## config.mk

```make
export PLATFORM = ihp-sg13g2
export DESIGN_NAME = reg_file_rd_port
export DESIGN_NICKNAME = d
export VERILOG_FILES = /design/src/rtl/reg_file_rd_port.sv
export SDC_FILE = /design/constraint.sdc
export NUM_CORES = 1
export LEC_CHECK = 0
export BUFFER_PORTS_ARGS = -buffer_cell sg13g2_buf_2
export CAP_MARGIN = 40
export CORE_UTILIZATION = 40
export DETAILED_ROUTE_END_ITERATION = 8
export PLACE_DENSITY = 0.67
export SYNTH_ARGS = -nofsm -noshare
export SYNTH_HDL_FRONTEND = slang
export SYNTH_SLANG_ARGS = --single-unit
```

## constraint.sdc

```tcl
create_clock -name clk -period 1.1 [get_ports clk]
set_clock_uncertainty 0.05 [all_clocks]
set_input_delay 0.165 -clock clk [delete_from_list [all_inputs] [get_ports clk]]
set_output_delay 0.165 -clock clk [all_outputs]
set_load 0.01 [all_outputs]
```

## src/rtl/reg_file_rd_port.sv

```systemverilog
// rtl/reg_file_rd_port.sv - register bank with load-style write port and handshaked registered read port
// Optional build macro: REG_FILE_WRITE_FWD_EN (same-edge write-to-read forwarding)
module reg_file_rd_port #(
    parameter int WIDTH = 16,
    parameter int DEPTH = 8,
    parameter int AW    = 3
) (
    input  logic             clk,
    input  logic             rst_n,
    input  logic [WIDTH-1:0] val,
    input  logic             load,
    input  logic [AW-1:0]    wr_addr,
    input  logic             rd_req,
    input  logic [AW-1:0]    rd_addr,
    output logic             rd_gnt,
    output logic             rd_valid,
    input  logic             rd_ready,
    output logic [WIDTH-1:0] out
);

    typedef enum logic {
        IDLE = 1'b0,
        RESP = 1'b1
    } state_t;

    localparam int          LP_DEPTH_I = DEPTH;
    localparam logic [AW:0] LP_DEPTH   = LP_DEPTH_I[AW:0];

    state_t           r_state;
    state_t           w_state_nxt;
    logic [WIDTH-1:0] r_mem [DEPTH];
    logic [WIDTH-1:0] r_out;
    logic             w_accept;
    logic             w_wr_in_range;
    logic             w_rd_in_range;
    logic [WIDTH-1:0] w_rd_data;

    assign w_wr_in_range = ({1'b0, wr_addr} < LP_DEPTH);
    assign w_rd_in_range = ({1'b0, rd_addr} < LP_DEPTH);

    // The grant depends only on state and rd_ready so a requester never sees a loop through rd_req.
    assign rd_gnt   = (r_state == IDLE) | rd_ready;
    assign rd_valid = (r_state == RESP);
    assign w_accept = rd_req & rd_gnt;
    assign out      = r_out;

    // Read data selection: out-of-range reads return zero; optional forwarding of a same-edge write.
    always_comb begin
        w_rd_data = '0;
        if (w_rd_in_range) begin
`ifdef REG_FILE_WRITE_FWD_EN
            if (load && w_wr_in_range && (wr_addr == rd_addr)) begin
                w_rd_data = val;
            end else begin
                w_rd_data = r_mem[rd_addr];
            end
`else
            w_rd_data = r_mem[rd_addr];
`endif
        end
    end

    // Next-state logic for the read handshake FSM.
    always_comb begin
        w_state_nxt = r_state;
        case (r_state)
            IDLE: begin
                if (rd_req) begin
                    w_state_nxt = RESP;
                end
            end
            RESP: begin
                if (rd_ready) begin
                    w_state_nxt = rd_req ? RESP : IDLE;
                end
            end
            default: w_state_nxt = IDLE;
        endcase
    end

    // State register; reset drops any pending response at once.
    always_ff @(posedge clk or negedge rst_n) begin
        if (!rst_n) begin
            r_state <= IDLE;
        end else begin
            r_state <= w_state_nxt;
        end
    end

    // Response register: captured only when a request is accepted, otherwise held (never cleared).
    always_ff @(posedge clk or negedge rst_n) begin
        if (!rst_n) begin
            r_out <= '0;
        end else if (w_accept) begin
            r_out <= w_rd_data;
        end
    end

    // Write port: independent of the read FSM; out-of-range addresses are dropped.
    always_ff @(posedge clk or negedge rst_n) begin
        if (!rst_n) begin
            for (int i = 0; i < DEPTH; i++) begin
                r_mem[i] <= '0;
            end
        end else if (load && w_wr_in_range) begin
            r_mem[wr_addr] <= val;
        end
    end

endmodule

```

==> load_flow_metrics.sql, run 1 <==
INSERT INTO impl_metrics (metric_group, metric, value, unit) VALUES
('status', 'outcome', 'complete, but fails checks', ''),
('status', 'failed_checks', 'fanout limit', ''),
('clock_tree', 'ctsRootBufferMaster', 'buf_8', ''),
('global_route', 'antenna_found_initial', '0', ''),
('routing', 'dr.pass1.iters', '4', ''),
('routing', 'detailed_route_wire_length', '21000', 'um'),
('critical_path', 'worst-endpoint-required', '1.29', 'ns'),
('synthesis', 'ys_dominant_reg_cell', 'dfrbpq_1', ''),
('finish', 'design_area', '14900', 'um^2'),
('synthesis', 'synthesis.area', '12500', 'um^2'),
('floorplanning', 'ioPinCount', '45', ''),
('global_route', 'grt.total_usage', '6.48', '%'),
('placed_design', 'buffer_ports.inserted', '44', ''),
('synthesis', 'synthTopCellsByCount', 'mux2_1 (204), dfrbpq_1 (145), buf_1 (16), mux4_1 (16), buf_4 (10)', ''),
('floorplanning', 'design.die.area', '44900', 'um^2'),
('global_route', 'grt_overflow', '0', ''),
('routing', 'route.detailed.wl_per_inst', '35.9', 'um'),
('clock_tree', 'cts.repair_timing.setup_buffer_count', '0', ''),
('global_route', 'first_pass_grt_wire_length', '33000', 'um'),
('finish', 'num-nets-final', '600', ''),
('floorplanning', 'die_y', '212', 'um'),
('sta', 'unrepaired_setup_endpoints_after_global_routing', 'false', ''),
('floorplanning', 'floorplan_row_count', '46', ''),
('synthesis', 'yosysTopAreaCell', 'dfrbpq_1', ''),
('routing', 'vias_after_detailed_routing', '3802', ''),
('synthesis', 'ys_ff_latch', '145', ''),
('synthesis', 'synth_largest_type_area_fraction', '56.8', '%'),
('synthesis', 'seq_area_frac_synth', '56.8', '%'),
('sta', 'hold_viol', '0', ''),
('routing', 'post_drt_via_cell_ratio', '6.49', ''),
('critical_path', 'worst_setup_path_end_kind', 'register', ''),
('placed_design', 'dp_hpwl', '15000', 'um'),
('power', 'power.density', '1160', 'nW/um^2'),
('synthesis', 'mappedNetlistNets', '458', ''),
('finish', 'antenna-diode-count', '0', ''),
('clock_tree', 'cts_tree', 'built', ''),
('min_path', 'min-delay-path-class', 'input port to register', ''),
('floorplanning', 'starting_density', '40.8', '%'),
('critical_path', 'critical_path_class', 'register to register', ''),
('finish', 'utilization', '48.5', '%'),
('sta', 'worst_slew_margin_rel', '88.7', '%'),
('synthesis', 'post_synth_inst_count', '431', ''),
('sta', 'fmax', '1010', 'MHz'),
('sta', 'layout_worst_path_cycle_share', '90.1', '%'),
('job', 'max_cap_violations', '0', ''),
('sta', 'setup_total_negative_slack', '0', 'ns'),
('synthesis', 'synth.top_cells.by_area', 'dfrbpq_1 (57%), mux2_1 (30%), mux4_1 (4.9%)', ''),
('sta', 'drv_fanout', '1', ''),
('finish', 'synthToLayoutAreaGrowth', '18.9', '%'),
('critical_path', 'timing.critical_path.arrival', '1.19', 'ns'),
('clock_tree', 'worst_skew_pair.late_latency', '0.37', 'ns'),
('power', 'report.power.total', '0.0172', 'W'),
('synthesis', 'synth_most_common_cell', 'mux2_1', ''),
('sta', 'max_slew.worst_pin.slew', '0.284', 'ns'),
('synthesis', 'syn_avg_cell_area', '29.0', 'um^2'),
('sta', 'finalWorstPathRequiredPeriod', '0.991', 'ns'),
('routing', 'antenna_violation_net_count_after_detailed_routing', '0', ''),
('global_route', 'grt_pass1_vias', '4432', ''),
('finish', 'filler_cell_count', '1613', ''),
('clock_tree', 'cts_htree_levels', '5', ''),
('clock_tree', 'ctsLongestPathBuffers', '3', ''),
('clock_tree', 'cts-buffers-inserted', '49', ''),
('floorplanning', 'nWellTaps', '0', ''),
('floorplanning', 'core_area', '30600', 'um^2'),
('placed_design', 'placed_area', '13000', 'um^2'),
('clock_tree', 'numClockSinks', '145', ''),
('synthesis', 'yosys_warnings', '1', ''),
('power', 'standby_leakage_power', '1130', 'nW'),
('clock_tree', 'ctsResizeCount', '0', ''),
('sta', 'timing.final.setup_violations', '0', ''),
('critical_path', 'critical_path.max_fanout', '6', ''),
('synthesis', 'yosys.cell_types.count', '15', ''),
('power', 'vdd_ir_drop_max', '10.5', 'mV'),
('routing', 'route.detailed.drc', '0', ''),
('floorplanning', 'die_x', '212', 'um'),
('placed_design', 'globalplace.congestion', '0.473', ''),
('routing', 'initialDrtViolationCount', '172', ''),
('sta', 'max_transition_viols_final', '0', ''),
('global_route', 'grt_max_degree', '17', ''),
('critical_path', 'timing.critical_path.from_type', 'register', ''),
('finish', 'layout-drive-gt1-share', '24.1', '%'),
('clock_tree', 'clkTransAtPathRegs', '0.03', 'ns');
==> what timing repair did <==
action,in CTS,in global routing
hold buffers,17,0
setup endpoints to repair,0,0
hold endpoints to repair,91,0
==> metrics by stage <==
step	setup WS, ns	hold WS (ns)	cells
6_report	0.109	0.0141	586
5_1_grt	0.000484	0.000407	586
4_1_cts	0.0882	0.00584	586
3_5_place_dp	-0.208	0.259	505
3_3_place_gp	-0.0147	0.258	503
2_1_floorplan	0.175	0.212	431
==> area by class of cell <==
cell class / count / area (um^2) / share of cell area, %
repair buffers: 136 / 1640 / 11.0
clock buffers: 49 / 1500 / 10.1
clock inverters: 15 / 81.6 / 0.549
multi-input cells: 241 / 4540 / 30.5
flip-flops and latches: 145 / 7100 / 47.8
==> worst max-delay path, stage by stage, from the launching register on <==
cell,delay (ns)
dfrbpq_1,0.18
nand2b_1,0.10
nand2_1,0.15
buf_2,0.20
mux2_1,0.19
==> state kept, by name, indices dropped and copies added, names as in the netlist <==
register	flops
r_mem	128
rd_valid	1
out	16
==> metal layers <==
metal	up-vias	track usage [%]	wire [um]
Metal3	8	10.3	9300
Metal2	1807	16.3	11700
Metal4	0	0	22
Metal1	1987	-	-
Metal5	-	0	0
==> report_power, final <==
| group | total (W) | switching (W) | internal, W |
|---|---|---|---|
| registers | 0.00911 | 0.000427 | 0.00869 |
| logic | 0.00190 | 0.000622 | 0.00128 |
| clock network | 0.00623 | 0.00188 | 0.00435 |
| total | 0.0172 | 0.00293 | 0.0143 |
==> layout by cell type, fill, tap and decap left out, drive strengths merged <==
| cell type | synthesis | routed |
|---|---|---|
| nand2b | 7 | 7 |
| nor2 | 6 | 6 |
| buf | 45 | 168 |
| dfrbpq | 145 | 145 |
| dlygate4sd3 | 0 | 17 |
| or2 | 1 | 1 |
| mux4 | 16 | 16 |
| inv | 0 | 15 |
| nand2 | 3 | 3 |
| mux2 | 208 | 208 |
==> worst paths after layout <==
path                            depth (start not counted)  slack [ns]  startpoint         to
worst max register to register                          4        0.11    rd_valid     out[1]
min in group asynchronous                               2        0.08       rst_n     out[6]
max in group asynchronous                               5        0.18       rst_n  r_mem[28]
worst min register to register                          1        0.26      out[2]     out[2]
worst max-delay path                                    4        0.11    rd_valid     out[1]
worst min-delay path                                    2        0.01     val[13]  r_mem[13]
==> cell families (layout without fill, tap and decap cells) <==
group | after synthesis | after routing | share of synthesized area (%)
mux | 224 | 224 | 35.1
buf+inv | 45 | 200 | 6.89
flops | 145 | 145 | 56.8
simple gates | 17 | 17 | 1.18
No activity file was read; power rests on OpenSTA's default activity.
==> inputs of run 2 (changes only) <==
- CORE_UTILIZATION: 40 -> 60
- PLACE_DENSITY: 0.67 -> 0.91
==> run 2 against run 1 <==
The run still ends with fanout limit unresolved. Register-to-register slack got worse by 0.04 ns. Combinational power is 9% higher. Largest cell class unchanged. Global-route usage rose by 4.7 points. Worst setup slack got worse by 0.044 ns. Critical path depth did not move. Non-clock buffer count shrank 5. Flip-flop and latch count unchanged. Highest routed layer is now Metal5. Critical endpoint is now out[9]. Sequential share of layout area increased by 0.14 points. Largest power group unchanged.
==> load_flow_metrics.sql, run 2 (synthesized netlist as in run 1, its figures left out) <==
INSERT INTO impl_metrics (metric_group, metric, value, unit) VALUES
('status', 'outcome', 'complete, but fails checks', ''),
('status', 'failed_checks', 'fanout limit', ''),
('critical_path', 'path_cells', 'nand2b_1 > nand2_1 > buf_8 > mux2_1', ''),
('floorplanning', 'ioPinCount', '45', ''),
('routing', 'route.detailed.wl_per_inst', '44.5', 'um'),
('global_route', 'grt_max_degree', '17', ''),
('routing', 'post_drt_via_cell_ratio', '7.57', ''),
('global_route', 'global_route.usage.metal4', '0.870', '%'),
('placed_design', 'buffer_ports.inserted', '44', ''),
('finish', 'final_common_cell', 'mux2_1', ''),
('critical_path', 'worst_setup_path_end_kind', 'register', ''),
('power', 'power.density', '1190', 'nW/um^2'),
('critical_path', 'timing.critical_path.arrival', '1.22', 'ns'),
('floorplanning', 'nWellTaps', '0', ''),
('clock_tree', 'cts_htree_levels', '5', ''),
('global_route', 'gr_metal3_demand_resource', '15.3', '%'),
('finish', 'design_area', '14800', 'um^2'),
('global_route', 'grtUsagemetal2', '30.5', '%'),
('critical_path', 'critical_path.max_fanout', '8', ''),
('critical_path', 'path_buf_inv', '1', ''),
('clock_tree', 'ctsLongestPathBuffers', '3', ''),
('clock_tree', 'cts-buffers-inserted', '49', ''),
('floorplanning', 'floorplan_row_count', '37', ''),
('placed_design', 'dp_hpwl', '14600', 'um'),
('finish', 'synthToLayoutAreaGrowth', '18.6', '%'),
('clock_tree', 'ctsRootBufferMaster', 'buf_8', ''),
('floorplanning', 'starting_density', '62.1', '%'),
('critical_path', 'slowest_stage', 'nand2_1', ''),
('finish', 'layout-drive-gt1-share', '25.8', '%'),
('finish', 'largest-register', 'r_mem', ''),
('global_route', 'first_pass_grt_wire_length', '38700', 'um'),
('sta', 'final.hold.worst_slack', '0.0601', 'ns'),
('critical_path', 'timing.critical_path.from_type', 'register', ''),
('global_route', 'antenna_found_initial', '0', ''),
('clock_tree', 'numClockSinks', '145', ''),
('sta', 'hold_viol', '0', ''),
('min_path', 'min-delay-path-class', 'input port to asynchronous set/reset pin', ''),
('finish', 'utilization', '73.6', '%'),
('clock_tree', 'worst_skew_pair.late_latency', '0.37', 'ns'),
('routing', 'route.detailed.drc', '0', ''),
('power', 'vdd_ir_drop_max', '7.07', 'mV'),
('power', 'standby_leakage_power', '501', 'nW'),
('sta', 'max_transition_viols_final', '0', ''),
('clock_tree', 'cts_tree', 'built', ''),
('routing', 'vias_after_detailed_routing', '4396', ''),
('sta', 'worst_slew_margin_rel', '88.6', '%'),
('sta', 'fmax', '966', 'MHz'),
('finish', 'largest_register_ff_count', '128', ''),
('clock_tree', 'cts.repair_timing.setup_buffer_count', '0', ''),
('floorplanning', 'die_x', '179', 'um'),
('routing', 'dr.pass1.iters', '4', ''),
('floorplanning', 'die_y', '179', 'um'),
('critical_path', 'critical_path_class', 'register to register', ''),
('finish', 'layoutNonFillerInstCount', '581', ''),
('global_route', 'grt_pass1_vias', '4571', ''),
('critical_path', 'worst-endpoint-required', '1.29', 'ns'),
('clock_tree', 'clkTransAtPathRegs', '0.03', 'ns'),
('placed_design', 'post-place-cells', '499', ''),
('finish', 'num-nets-final', '595', ''),
('finish', 'antenna-diode-count', '0', ''),
('sta', 'timing.final.setup_violations', '0', ''),
('floorplanning', 'design.die.area', '32200', 'um^2'),
('global_route', 'grt_overflow', '0', ''),
('routing', 'detailed_route_wire_length', '25800', 'um'),
('clock_tree', 'cts_hold_buffers', '16', ''),
('sta', 'unrepaired_setup_endpoints_after_global_routing', 'false', ''),
('clock_tree', 'ctsResizeCount', '0', ''),
('sta', 'finalWorstPathRequiredPeriod', '1.04', 'ns'),
('placed_design', 'placed_area', '12900', 'um^2'),
('placed_design', 'globalplace.congestion', '0.474', ''),
('global_route', 'top_usage_layer', 'Metal2', ''),
('sta', 'drv_fanout', '1', ''),
('routing', 'antenna_violation_net_count_after_detailed_routing', '0', ''),
('sta', 'max_slew.worst_pin.slew', '0.286', 'ns'),
('global_route', 'grt.total_usage', '11.2', '%'),
('sta', 'layout_worst_path_cycle_share', '94.1', '%'),
('job', 'max_cap_violations', '0', ''),
('critical_path', 'cp_top_family', 'simple AND/OR/NAND/NOR gates', ''),
('finish', 'commonest_non_fill_non_tap_cells_in_the_layout', 'mux2_1 (204), dfrbpq_1 (145), buf_2 (73), buf_8 (54)', ''),
('routing', 'initialDrtViolationCount', '327', ''),
('critical_path', 'critical_path.max_stage_delay', '0.26', 'ns'),
('floorplanning', 'core_area', '20100', 'um^2');
## run 2: cell type report
type	instances	area (um^2)
timing repair buffer	131	1600
clock inverter	15	81.6
sequential	145	7100
multi-input combinational	241	4540
clock buffer	49	1500
fill	660	5320
## run 2: final timing paths
kind / start / end / slack, ns / cells after the start
setup reg to reg: rd_valid / out[9] / 0.06 / 4
hold reg to reg: out[12] / out[12] / 0.27 / 1
setup / recovery: rd_valid / out[9] / 0.06 / 4
hold / removal: rst_n / out[3] / 0.06 / 1
max in group asynchronous: rst_n / r_mem[99] / 0.57 / 3
min in group clk: rd_addr[1] / out[15] / 0.15 / 3
## run 2: per-layer routing
layer,routed length [um],vias up
Metal5,96,-
Metal4,1740,7
Metal3,9930,193
Metal2,14100,2223
Metal1,-,1973
## run 2: through the flow
step,total power [W],setup WS (ns),setup TNS (ns)
after floorplan,0.0104,0.175,0
final,0.0177,0.0649,0
after global placement,0.0109,-0.0346,-0.208
after detailed placement,0.0111,-0.0555,-0.403
after CTS,0.0175,0.0716,0
after global routing,0.0181,0.00783,0
## run 2: report_power, final
group	internal (W)	switching, W
Clock	0.00435	0.00202
Sequential	0.00869	0.000525
Combinational	0.00128	0.000791
Total	0.0143	0.00333
==> inputs of run 3 (changes only) <==
- CORE_ASPECT_RATIO: default -> 0.7
- CORE_UTILIZATION: 60 -> 24
- PLACE_DENSITY: 0.91 -> 0.48
==> run 3 against run 2 <==
The run still ends with fanout limit unresolved. Global-route usage fell by 6.7 points. Flip-flop and latch count did not move. Maximum frequency rose by 5.5%. Hold slack got worse by 0.042 ns.
==> load_flow_metrics.sql, run 3 (synthesized netlist as in run 1, its figures left out) <==
INSERT INTO impl_metrics (metric_group, metric, value, unit) VALUES
('status', 'outcome', 'complete, but fails checks', ''),
('status', 'failed_checks', 'fanout limit', ''),
('routing', 'route.detailed.drc', '0', ''),
('clock_tree', 'worst_skew_pair.late_latency', '0.37', 'ns'),
('routing', 'post_drt_via_cell_ratio', '6.43', ''),
('job', 'max_cap_violations', '0', ''),
('placed_design', 'placed_area', '13000', 'um^2'),
('global_route', 'grt_overflow', '0', ''),
('clock_tree', 'cts.repair_timing.setup_buffer_count', '0', ''),
('global_route', 'antenna_found_initial', '0', ''),
('critical_path', 'worst_setup_path_end_kind', 'register', ''),
('sta', 'hold_viol', '0', ''),
('floorplanning', 'die_x', '308', 'um'),
('sta', 'max_transition_viols_final', '0', ''),
('clock_tree', 'cts_htree_levels', '5', ''),
('routing', 'dr.pass1.iters', '4', ''),
('global_route', 'first_pass_grt_wire_length', '35200', 'um'),
('routing', 'vias_after_detailed_routing', '3812', ''),
('sta', 'drv_fanout', '1', ''),
('sta', 'layout_worst_path_cycle_share', '89.2', '%'),
('placed_design', 'detailedPlace.worstSlack', '-0.112', 'ns'),
('floorplanning', 'die_y', '226', 'um'),
('placed_design', 'buffer_ports.inserted', '44', ''),
('sta', 'final_critical_path_setup_slack', '0.119', 'ns'),
('routing', 'route.detailed.wl_per_inst', '39.8', 'um'),
('power', 'vdd_ir_drop_max', '9.92', 'mV'),
('finish', 'commonest_non_fill_non_tap_cells_in_the_layout', 'mux2_1 (204), dfrbpq_1 (145), buf_2 (73), buf_8 (43), buf_1 (34)', ''),
('global_route', 'grt_max_degree', '17', ''),
('clock_tree', 'ctsResizeCount', '0', ''),
('sta', 'fmax', '1020', 'MHz'),
('sta', 'unrepaired_setup_endpoints_after_global_routing', 'false', ''),
('placed_design', 'globalplace.congestion', '0.453', ''),
('sta', 'timing.final.setup_violations', '0', ''),
('clock_tree', 'cts-buffers-inserted', '49', ''),
('critical_path', 'worst-endpoint-required', '1.30', 'ns'),
('critical_path', 'critical_path_class', 'register to register', ''),
('finish', 'synthToLayoutAreaGrowth', '18.7', '%'),
('finish', 'layout-drive-gt1-share', '24.8', '%'),
('floorplanning', 'core_area', '51400', 'um^2'),
('routing', 'initialDrtViolationCount', '96', ''),
('finish', 'num-nets-final', '607', ''),
('power', 'power.density', '1170', 'nW/um^2'),
('finish', 'design_area', '14800', 'um^2'),
('sta', 'worst_slew_margin_rel', '91.7', '%'),
('clock_tree', 'numClockSinks', '145', ''),
('critical_path', 'timing.critical_path.from_type', 'register', ''),
('finish', 'largest-register', 'r_mem', ''),
('clock_tree', 'cts_tree', 'built', ''),
('floorplanning', 'ioPinCount', '45', ''),
('global_route', 'grt_pass1_vias', '4540', ''),
('sta', 'max_slew.worst_pin.slew', '0.207', 'ns'),
('placed_design', 'dp_hpwl', '17500', 'um'),
('floorplanning', 'nWellTaps', '0', ''),
('clock_tree', 'clkTransAtPathRegs', '0.03', 'ns'),
('floorplanning', 'floorplan_row_count', '50', ''),
('clock_tree', 'ctsLongestPathBuffers', '3', ''),
('finish', 'largest_register_ff_count', '128', ''),
('routing', 'antenna_violation_net_count_after_detailed_routing', '0', ''),
('floorplanning', 'design.die.area', '69600', 'um^2'),
('routing', 'detailed_route_wire_length', '23600', 'um'),
('clock_tree', 'ctsRootBufferMaster', 'buf_8', ''),
('floorplanning', 'starting_density', '24.3', '%'),
('min_path', 'min-delay-path-class', 'input port to register', ''),
('sta', 'finalWorstPathRequiredPeriod', '0.981', 'ns'),
('global_route', 'grt.total_usage', '4.57', '%'),
('finish', 'antenna-diode-count', '0', ''),
('critical_path', 'critical_path.max_fanout', '8', ''),
('power', 'standby_leakage_power', '2410', 'nW'),
('critical_path', 'timing.critical_path.arrival', '1.18', 'ns'),
('clock_tree', 'cts_hold_buffers', '16', ''),
('finish', 'final_common_cell', 'mux2_1', '');
==> run 3: through the flow <==
step | TNS (ns) | std cells | utilization, % | total power (W) | hold WS [ns]
global placement | -2.45 | 512 | 25.2 | 0.0111 | 0.258
CTS | 0 | 592 | 28.8 | 0.0174 | 0.000746
detailed placement | -2.60 | 512 | 25.2 | 0.0111 | 0.259
floorplan | 0 | 431 | - | 0.0104 | 0.212
finish | 0 | 593 | 28.9 | 0.0173 | 0.0185
global route | 0 | 593 | 28.9 | 0.0179 | 0.00152
==> run 3: where the power goes <==
part	internal, W	switching [W]	total (W)
Combinational	0.00128	0.000657	0.00193
Clock	0.00435	0.00190	0.00625
Sequential	0.00869	0.000433	0.00912
Total	0.0143	0.00299	0.0173
==> run 3: path summary, 6_finish.rpt <==
path	from	to	slack, ns	depth (start not counted)
hold reg to reg	r_mem[92]	r_mem[92]	0.26	1
max in group asynchronous	rst_n	r_mem[9]	0.58	3
setup / recovery	rd_valid	out[2]	0.12	5
setup reg to reg	rd_valid	out[2]	0.12	5
hold / removal	val[5]	r_mem[5]	0.02	2
min in group asynchronous	rst_n	r_mem[28]	0.15	2
==> run 3: final cells by class <==
type                            count  area [um^2]
Multi-Input combinational cell    241         4540
Clock inverter                     15         81.6
Timing Repair Buffer              143         1610
Clock buffer                       49         1500
Fill cell                        3323        36600
Sequential cell                   145         7100
==> run 3: worst max-delay path, cell delays in order (launching register included) <==
cell and delay (ns):
dfrbpq_1 0.18, nand2b_1 0.09, nand2_1 0.06, buf_4 0.15, buf_4 0.16, mux2_1 0.18
==> run 3: metal layers <==
layer / part of all wire [%] / GRT usage, % / wire, um / vias up
Metal1: - / - / - / 1995
Metal2: 48 / 9.81 / 11400 / 1807
Metal3: 51 / 8.52 / 12100 / 10
Metal4: 0.49 / 0 / 115 / 0
Metal5: 0 / 0 / 0 / -
